$ cat config.mk
export PLATFORM = ihp-sg13g2
export DESIGN_NAME = lnvd_dac_mux
export DESIGN_NICKNAME = d
export VERILOG_FILES = /design/src/rtl/lnvd_dac_pkg.sv /design/src/rtl/lnvd_phase_timer.sv /design/src/rtl/lnvd_dac_mux.sv
export SDC_FILE = /design/constraint.sdc
export NUM_CORES = 1
export LEC_CHECK = 0
export ABC_AREA = 1
export BUFFER_PORTS_ARGS = -buffer_cell sg13g2_buf_4
export CAP_MARGIN = 20
export CELL_PAD_IN_SITES_DETAIL_PLACEMENT = 2
export CELL_PAD_IN_SITES_GLOBAL_PLACEMENT = 2
export CORE_MARGIN = 22
export CORE_UTILIZATION = 35
export CTS_CLUSTER_SIZE = 4
export DETAILED_ROUTE_END_ITERATION = 8
export GPL_TIMING_DRIVEN = 1
export PLACE_DENSITY = 0.79
export SLEW_MARGIN = 20
export SYNTH_ARGS = -nofsm -noshare
export SYNTH_HDL_FRONTEND = slang
export SYNTH_SLANG_ARGS = --single-unit
$ cat constraint.sdc
create_clock -name clk -period 1.9 [get_ports clk]
set_input_delay 0.19 -clock clk [delete_from_list [all_inputs] [get_ports clk]]
set_output_delay 0.19 -clock clk [all_outputs]
set_load 0.005 [all_outputs]
$ cat src/rtl/lnvd_dac_pkg.sv
// Shared types and constants for the lnvd DAC output sequencer.
package lnvd_dac_pkg;

    // Sequencer states: one channel write is SETUP -> STROBE -> HOLD,
    // repeated for every channel, then a single LOAD pulse.
    typedef enum logic [2:0] {
        S_IDLE   = 3'd0,
        S_SETUP  = 3'd1,
        S_STROBE = 3'd2,
        S_HOLD   = 3'd3,
        S_LOAD   = 3'd4
    } state_t;

    localparam int NUM_CH  = 4;
    localparam int CH_W    = 2;
    localparam int OVR_W   = 8;
    localparam int TIMER_W = 16;

    localparam logic [CH_W-1:0]  LAST_CH = CH_W'(NUM_CH - 1);
    localparam logic [OVR_W-1:0] OVR_SAT = {OVR_W{1'b1}};

    typedef logic [CH_W-1:0] ch_t;

endpackage

$ cat src/rtl/lnvd_phase_timer.sv
// Loadable down-counter that times how long the sequencer stays in a state.
// A load of N makes done rise on the N-th cycle after the load edge.
module lnvd_phase_timer
    import lnvd_dac_pkg::*;
#(
    parameter int W = TIMER_W
) (
    input  logic         clk,
    input  logic         rst,
    input  logic         load,
    input  logic [W-1:0] load_val,
    output logic         done
);

    logic [W-1:0] cnt;

    // Reload on state entry, otherwise count down and park at zero.
    always_ff @(posedge clk) begin
        if (rst) begin
            cnt <= '0;
        end else if (load) begin
            cnt <= load_val;
        end else if (cnt != '0) begin
            cnt <= cnt - 1'b1;
        end
    end

    // Terminal count: the last cycle of the current phase.
    assign done = (cnt == W'(1));

endmodule

$ cat src/rtl/lnvd_dac_mux.sv
// Four-channel frame sequencer onto a shared parallel DAC bus.
// Each channel is written with setup / write-strobe / hold timing, and a final
// LDAC pulse updates all four DAC outputs at once.
// Optional build macro: LNVD_DAC_OFFSET_BIN_EN inverts each sample MSB at
// latch time (two's-complement to offset binary).
//
// Input handshake: a frame transfers on a rising edge where in_valid and
// in_ready are both 1. in_ready is high only in IDLE. in_valid while in_ready
// is low drops that cycle's frame and bumps the saturating overrun_cnt; the
// frame already in flight is never touched by new input.
module lnvd_dac_mux
    import lnvd_dac_pkg::*;
#(
    parameter int DATA_W     = 8,
    parameter int SETUP_CYC  = 2,
    parameter int STROBE_CYC = 4,
    parameter int HOLD_CYC   = 2
) (
    input  logic              clk,
    input  logic              rst,
    input  logic              in_valid,
    output logic              in_ready,
    input  logic [DATA_W-1:0] in_data1,
    input  logic [DATA_W-1:0] in_data2,
    input  logic [DATA_W-1:0] in_data3,
    input  logic [DATA_W-1:0] in_data4,
    output logic [DATA_W-1:0] dac_data,
    output logic [1:0]        dac_sel,
    output logic              dac_wr_n,
    output logic              dac_ldac_n,
    output logic              busy,
    output logic [7:0]        overrun_cnt,
    output state_t            dbg_state
);

    state_t            state;
    ch_t               ch;
    ch_t               ch_next;
    logic [DATA_W-1:0] frame [NUM_CH];
    logic              accept;
    logic              tmr_load;
    logic [TIMER_W-1:0] tmr_val;
    logic              tmr_done;

    // Sample conversion applied once, when the frame is latched.
    function automatic logic [DATA_W-1:0] conv(input logic [DATA_W-1:0] s);
`ifdef LNVD_DAC_OFFSET_BIN_EN
        return {~s[DATA_W-1], s[DATA_W-2:0]};
`else
        return s;
`endif
    endfunction

    assign accept    = in_valid && in_ready;
    assign ch_next   = ch + 1'b1;
    assign dbg_state = state;

    // Phase length for the state being entered; load fires on every entry.
    always_comb begin
        tmr_load = 1'b0;
        tmr_val  = '0;
        case (state)
            S_IDLE: begin
                if (accept) begin
                    tmr_load = 1'b1;
                    tmr_val  = TIMER_W'(SETUP_CYC);
                end
            end
            S_SETUP: begin
                if (tmr_done) begin
                    tmr_load = 1'b1;
                    tmr_val  = TIMER_W'(STROBE_CYC);
                end
            end
            S_STROBE: begin
                if (tmr_done) begin
                    tmr_load = 1'b1;
                    tmr_val  = TIMER_W'(HOLD_CYC);
                end
            end
            S_HOLD: begin
                if (tmr_done) begin
                    tmr_load = 1'b1;
                    tmr_val  = (ch == LAST_CH) ? TIMER_W'(1) : TIMER_W'(SETUP_CYC);
                end
            end
            S_LOAD: begin
                if (tmr_done) begin
                    tmr_load = 1'b1;
                    tmr_val  = '0;
                end
            end
            default: begin
                tmr_load = 1'b0;
            end
        endcase
    end

    lnvd_phase_timer #(
        .W(TIMER_W)
    ) u_timer (
        .clk      (clk),
        .rst      (rst),
        .load     (tmr_load),
        .load_val (tmr_val),
        .done     (tmr_done)
    );

    // Sequencer FSM with registered bus outputs and overrun counter.
    always_ff @(posedge clk) begin
        if (rst) begin
            state       <= S_IDLE;
            ch          <= '0;
            for (int i = 0; i < NUM_CH; i++) frame[i] <= '0;
            dac_data    <= '0;
            dac_sel     <= '0;
            dac_wr_n    <= 1'b1;
            dac_ldac_n  <= 1'b1;
            in_ready    <= 1'b0;
            busy        <= 1'b0;
            overrun_cnt <= '0;
        end else begin
            if (in_valid && !in_ready && overrun_cnt != OVR_SAT) begin
                overrun_cnt <= overrun_cnt + 1'b1;
            end
            case (state)
                S_IDLE: begin
                    in_ready   <= 1'b1;
                    busy       <= 1'b0;
                    dac_ldac_n <= 1'b1;
                    if (accept) begin
                        frame[0] <= conv(in_data1);
                        frame[1] <= conv(in_data2);
                        frame[2] <= conv(in_data3);
                        frame[3] <= conv(in_data4);
                        ch       <= '0;
                        dac_data <= conv(in_data1);
                        dac_sel  <= '0;
                        in_ready <= 1'b0;
                        busy     <= 1'b1;
                        state    <= S_SETUP;
                    end
                end
                S_SETUP: begin
                    if (tmr_done) begin
                        dac_wr_n <= 1'b0;
                        state    <= S_STROBE;
                    end
                end
                S_STROBE: begin
                    if (tmr_done) begin
                        dac_wr_n <= 1'b1;
                        state    <= S_HOLD;
                    end
                end
                S_HOLD: begin
                    if (tmr_done) begin
                        if (ch == LAST_CH) begin
                            dac_ldac_n <= 1'b0;
                            state      <= S_LOAD;
                        end else begin
                            ch       <= ch_next;
                            dac_data <= frame[ch_next];
                            dac_sel  <= ch_next;
                            state    <= S_SETUP;
                        end
                    end
                end
                S_LOAD: begin
                    if (tmr_done) begin
                        dac_ldac_n <= 1'b1;
                        in_ready   <= 1'b1;
                        busy       <= 1'b0;
                        state      <= S_IDLE;
                    end
                end
                default: begin
                    state <= S_IDLE;
                end
            endcase
        end
    end

endmodule
==> impl_metrics.csv, run 1 <==
group,metric,value,unit
grt,grt_max_degree,17,
synth,ys_seq_elements,73,
power,p_leak,696,nW
layout,register_area,3580,um2
critical_path,startpoint_type,"flop",
layout,nFillCells,1366,
cts,cts_tree,"done",
outcome,violations,"max-fanout violations",
sta,drv_fanout,1,
routing,avgViaCountPerCell,5.10,
place,hpwlAfterDp,12.6,mm
power,max-vdd-ir-drop,11.2,mV
synth,synth_cell_types,27,
die,start_util,35.9,%
die,core_area,19900,um2
cts,post-cts-setup-buffers,0,
cts,cts_sinks,73,
grt,antenna_found_initial,0,
routing,dr.pass1.iters,4,
cts,ctsResizeCount,0,
layout,layout_commonest_cell,"nand2_1",
cts,cts-root-buf,"buf_8",
routing,vias,3459,
layout,drive_above_1_share,15.8,%
grt,gr-total-overflow,0,
critical_path,critPathArrivalTime,1640,ps
grt,grt_pass1_vias,3982,
grt,grt_pass1_wl,25.6,mm
sta,slew_violations,0,
die,dieArea,35000,um2
cts,hold_buffers,0,
layout,antenna_cells,0,
routing,drt_wl_total,15.8,mm
sta,finalHoldViolations,0,
critical_path,crit_type,"reg2reg",
critical_path,crit_path_max_fanout,8,
die,die_x,187,um
routing,drc,0,
sta,period_share,76.4,%
flow_run,max_cap_violations,0,
place,io_buffer_count,59,
sta,max_freq,689,MHz
sta,fin_ws,448,ps
die,rows,37,
min_path,hold_path_class,"in2reg",
sta,tns,0,ps
critical_path,cp.required,2090,ps
layout,finish.utilization,46.6,%
layout,final_cell_mix,"129 x nand2_1, 75 x inv_1, 73 x dfrbpq_1, 73 x tiehi, 61 x nor2_1",
synth,yosysTopAreaCellShare,49.9,%
sta,tightest_slew,336,ps
die,die_h,187,um
critical_path,critPathCaptureType,"flop",
sta,rsz0062_at_grt,"no",
cts,cts_buffers,17,
die,num_tap_cells,0,
cts,clk_pin_slew,30,ps
synth,syn_area,7160,um2
sta,setup-violations-final,0,
routing,drtAntennaViolNets,0,
synth,yosys-top-cells-area,"dfrbpq_1 50%, nand2_1 13%, nor2_1 6.2%",
sta,maxSlewHeadroom,86.6,%
routing,first_iter_violations,124,
die,io_pins,60,
sta,fin_skew,13.1,ps
place,gp_congestion,0.500,
synth,yosysWarnings,1,
cts,htree_levels,4,
place,preCtsSetupSlack,398,ps
layout,layout.nets,708,
synth,synthCells,512,
layout,area_delta_synth_final,29.8,%
cts,cts_buffer_depth,2,
layout,multi_input_area,2950,um2
outcome,status,"complete, but fails checks",
routing,post_drt_wl_per_cell,23.3,um
synth,ys_seq_area_share,49.9,%
synth,synth_area_leader_cell,"dfrbpq_1",
power,power_density,560,nW/um2
synth,synth_area_per_cell,14.0,um2
cts,clkLatencyLatePin,300,ps
grt,track_usage,6.56,%
sta,min_period,1450,ps
power breakdown:
group	internal (W)	switching, W
combinational	0.000381	0.000590
clock	0.00127	0.000537
sequential	0.00234	0.0000906
total	0.00399	0.00122
state kept, by name, summed over array words and instances (netlist names):
name         flops
busy             1
ch               2
dac_data         8
dac_ldac_n       1
dac_wr_n         1
dbg_state        3
frame           32
in_ready         1
overrun_cnt      8
u_timer.cnt     16
final timing paths:
check | end | startpoint | cells past startpoint | slack (ps)
setup / recovery | dac_data[3] | dbg_state[0] | 7 | 450
hold / removal | overrun_cnt[1] | rst | 2 | 40
setup reg to reg | dac_data[3] | dbg_state[0] | 7 | 450
hold reg to reg | u_timer.cnt[15] | u_timer.cnt[15] | 2 | 290
cell families (layout without fill, tap and decap cells):
family          count (synthesis)  after routing  share of synthesized area [%]
other cells                     1             73                          0.101
compound gates                 66             66                           8.54
simple gates                  277            277                           31.1
buf+inv                        87            181                           8.72
xor+xnor                        8              8                           1.62
flops                          73             73                           49.9
synth_stat cells, drive strengths merged:
library cell	n
nor2	72
dfrbpq	73
inv	72
nand4	2
and2	2
a21oi	17
nand3	29
xor2	3
tiehi	1
xnor2	5
buf	15
nand2	141
nand3b	1
nand2b	2
nor3	7
nor2b	21
a22oi	1
o21ai	48
stage by stage:
stage / power [W] / cell area, um2 / hold WS [ps] / instances
2_1_floorplan: 0.00312 / 7680 / 255 / 584
3_3_place_gp: 0.00337 / 8510 / 264 / 654
3_5_place_dp: 0.00342 / 8510 / 270 / 654
4_1_cts: 0.00526 / 9290 / 24.4 / 678
5_1_grt: 0.00547 / 9290 / 23.4 / 678
6_report: 0.00521 / 9290 / 43.9 / 678
per-layer routing:
layer   GRT usage, %  routed length (um)  share of wire, %  vias up
Metal1             -                   -                 -     1897
Metal2          16.9                8930                57     1544
Metal3          10.1                6750                43       18
Metal4             0                  87              0.55        0
Metal5             0                   0                 0        -
worst max-delay path, cell delays in order, from the launching register on:
cell	delay [ps]
dfrbpq_1	260
nand3_1	330
nor2_1	110
nand3_1	210
nand2_2	70
buf_1	180
nand2_1	100
nor2b_1	80
final cells by class:
type	count	share of cell area, %
multi-input combinational	351	31.8
tie	73	5.70
clock inverter	7	0.410
clock buffer	17	8.06
timing repair buffer	85	11.2
inverter	72	4.33
sequential	73	38.5
No activity file was read; power rests on OpenSTA's default activity.
==> run 2: changes to the inputs <==
--- a/config.mk
+++ b/config.mk
@@ -11,11 +11,11 @@
 export CELL_PAD_IN_SITES_DETAIL_PLACEMENT = 2
 export CELL_PAD_IN_SITES_GLOBAL_PLACEMENT = 2
 export CORE_MARGIN = 22
-export CORE_UTILIZATION = 35
+export CORE_UTILIZATION = 33
 export CTS_CLUSTER_SIZE = 4
 export DETAILED_ROUTE_END_ITERATION = 8
 export GPL_TIMING_DRIVEN = 1
-export PLACE_DENSITY = 0.79
+export PLACE_DENSITY = 0.78
 export SLEW_MARGIN = 20
 export SYNTH_ARGS = -nofsm -noshare
 export SYNTH_HDL_FRONTEND = slang
==> constraint.sdc (replaced) <==
create_clock -name clk -period 1.29 [get_ports clk]
set_input_delay 0.129 -clock clk [delete_from_list [all_inputs] [get_ports clk]]
set_output_delay 0.129 -clock clk [all_outputs]
set_load 0.005 [all_outputs]
==> run 2 against run 1 <==
Compared with the run above:
- the flow still finishes with violations (max-fanout violations)
- worst hold slack got worse by 35 ps
- first-iteration DRC count is 24% lower
- largest power group unchanged
- via count grew 2.9%
- worst setup slack worse by 340 ps
- non-clock buffer count grew 43
- core utilization is 0.70 points higher
- final cell count increased by 6.3%
- critical endpoint is now dac_data[6]
- clock skew up 3.7 ps
- clock power rose by 48%
==> impl_metrics.csv, run 2 (synthesized netlist as in run 1, its figures left out) <==
group,metric,value,unit
critical_path,crit_path_start,"u_timer.cnt[6]",
layout,regMostFlops,"frame",
power,switching_share,23.7,%
cts,cts_tree,"done",
outcome,violations,"max-fanout violations",
routing,drtAntennaViolNets,0,
routing,drc,0,
critical_path,slowest_delay,200,ps
die,core_area,21100,um2
critical_path,cp_common_cell,"nand2_1",
cts,cts_buffers,17,
place,hpwlAfterDp,12.9,mm
critical_path,crit_path_max_fanout,8,
sta,rsz0062_at_grt,"yes",
min_path,min-delay-start,"in_data2[1]",
layout,area_delta_synth_final,39.4,%
die,num_tap_cells,0,
routing,avgViaCountPerCell,4.93,
critical_path,worstPathCellList,"nor2_2 > nand2_1 > nor3_1 > nand3_1 > buf_1 > nand2_2 > buf_8 > nand2_1 > nor2b_1",
cts,htree_levels,4,
sta,holdWs,8.80,ps
die,start_util,33.9,%
sta,tns,0,ps
outcome,status,"complete, but fails checks",
layout,layout_commonest_cell,"nand2_1",
critical_path,r2r-start,"u_timer.cnt[6]",
power,max-vdd-ir-drop,22.9,mV
layout,layout.nets,751,
sta,fin_skew,16.7,ps
min_path,holdPathEnd,"frame[1][1]",
layout,largest_register_ffs,32,
power,p_clk_share,34.1,%
sta,maxSlewHeadroom,86.0,%
critical_path,crit_type,"reg2reg",
sta,tightest_slew,350,ps
routing,dr.pass1.iters,4,
grt,track_usage,6.34,%
die,die_x,191,um
die,dieArea,36600,um2
cts,cts-root-buf,"buf_8",
critical_path,r2r_cells,9,
sta,period_share,91.8,%
cts,clkLatencyLatePin,300,ps
layout,largestRegisters,"frame x32, u_timer.cnt x16",
min_path,hold_depth,3,
die,io_pins,60,
grt,antenna_found_initial,0,
power,p_leak,741,nW
critical_path,r2r_slack,110,ps
sta,max_freq,845,MHz
die,die_h,191,um
power,seq_power_share,45.6,%
power,power,0.00784,W
sta,drv_fanout,1,
critical_path,cp.required,1480,ps
critical_path,critPathCaptureType,"flop",
sta,min_period,1180,ps
grt,grt_max_degree,17,
critical_path,rr_endpoint,"dac_data[6]",
min_path,hold_path_class,"in2reg",
routing,drt_wl_total,16.8,mm
cts,clk_pin_slew,30,ps
sta,finalHoldViolations,0,
power,power_frac_comb,20.3,%
routing,post_drt_wl_per_cell,23.3,um
layout,antenna_cells,0,
grt,gr-total-overflow,0,
sta,setup-violations-final,0,
critical_path,critPathArrivalTime,1380,ps
place,io_buffer_count,59,
cts,cts_sinks,73,
grt,grt_pass1_vias,4034,
routing,vias,3558,
critical_path,worst_path_max_delay_cell,"dfrbpq_1",
grt,grt_pass1_wl,26.3,mm
die,rows,38,
layout,final_cell_mix,"124 x nand2_1, 73 x inv_1, 73 x tiehi, 70 x dfrbpq_1, 64 x buf_4",
power,internal_power,0.00598,W
routing,first_iter_violations,94,
layout,drive_above_1_share,18.9,%
sta,slew_violations,0,
place,gp_congestion,0.505,
critical_path,startpoint_type,"flop",
flow_run,max_cap_violations,0,
power,p_switching,0.00186,W
cts,cts_buffer_depth,2,
power,power_density,785,nW/um2
[run 2: repair_timing]
item	CTS	global route
setup endpoints to repair	9	52
hold buffers	23	1
setup buffers	3	6
resized for setup	1	17
endpoints found under the hold margin	24	1
pin swaps	2	4
[run 2: power groups by stage]
stage	Sequential (W)	Combinational, W	Clock (W)
floorplan	0.00356	0.00103	0
global placement	0.00359	0.00144	0
detailed placement	0.00360	0.00149	0
CTS	0.00357	0.00157	0.00273
global route	0.00360	0.00179	0.00281
finish	0.00357	0.00159	0.00267
[run 2: area by class of cell]
class	instances	area, um2
clock buffers	17	749
clock inverters	7	38.1
fillers	1415	11100
inverters	72	410
multi-input cells	351	2980
flip-flops and latches	73	3580
tie cells	73	530
repair buffers	128	1690
[run 2: worst max-delay path: cells and delay by family, from the launching register on]
family	cells	cell delay, ps
AND/OR/NAND/NOR	7	690
flip-flops	1	200
buffers and inverters	2	200
[run 2: how the worst max path moves through the flow]
stage                 endpoint  slack, ps  cells after the start
3_3_place_gp   u_timer.cnt[15]         60                      9
5_1_grt            dac_data[6]        -30                      9
3_5_place_dp   u_timer.cnt[15]          8                      9
2_1_floorplan  u_timer.cnt[14]        220                     11
6_report           dac_data[6]        110                      9
4_1_cts            frame[3][7]          2                     10
[run 2: metal layers]
metal / wire, um / up-vias / global-route usage [%]
Metal3: 6630 / 18 / 9.27
Metal2: 10000 / 1554 / 16.9
Metal5: 0 / - / 0
Metal1: - / 1986 / -
Metal4: 98 / 0 / 0.0614
[run 2: stage by stage]
| stage | cell area, um2 | utilization [%] | setup WS [ps] | instances |
|---|---|---|---|---|
| CTS | 9870 | 46.8 | 2.03 | 714 |
| global placement | 8670 | 41.1 | 62.8 | 664 |
| finish | 9980 | 47.3 | 106 | 721 |
| detailed placement | 8670 | 41.1 | 7.73 | 664 |
| floorplan | 7680 | - | 215 | 584 |
| global route | 9980 | 47.3 | -29.4 | 721 |
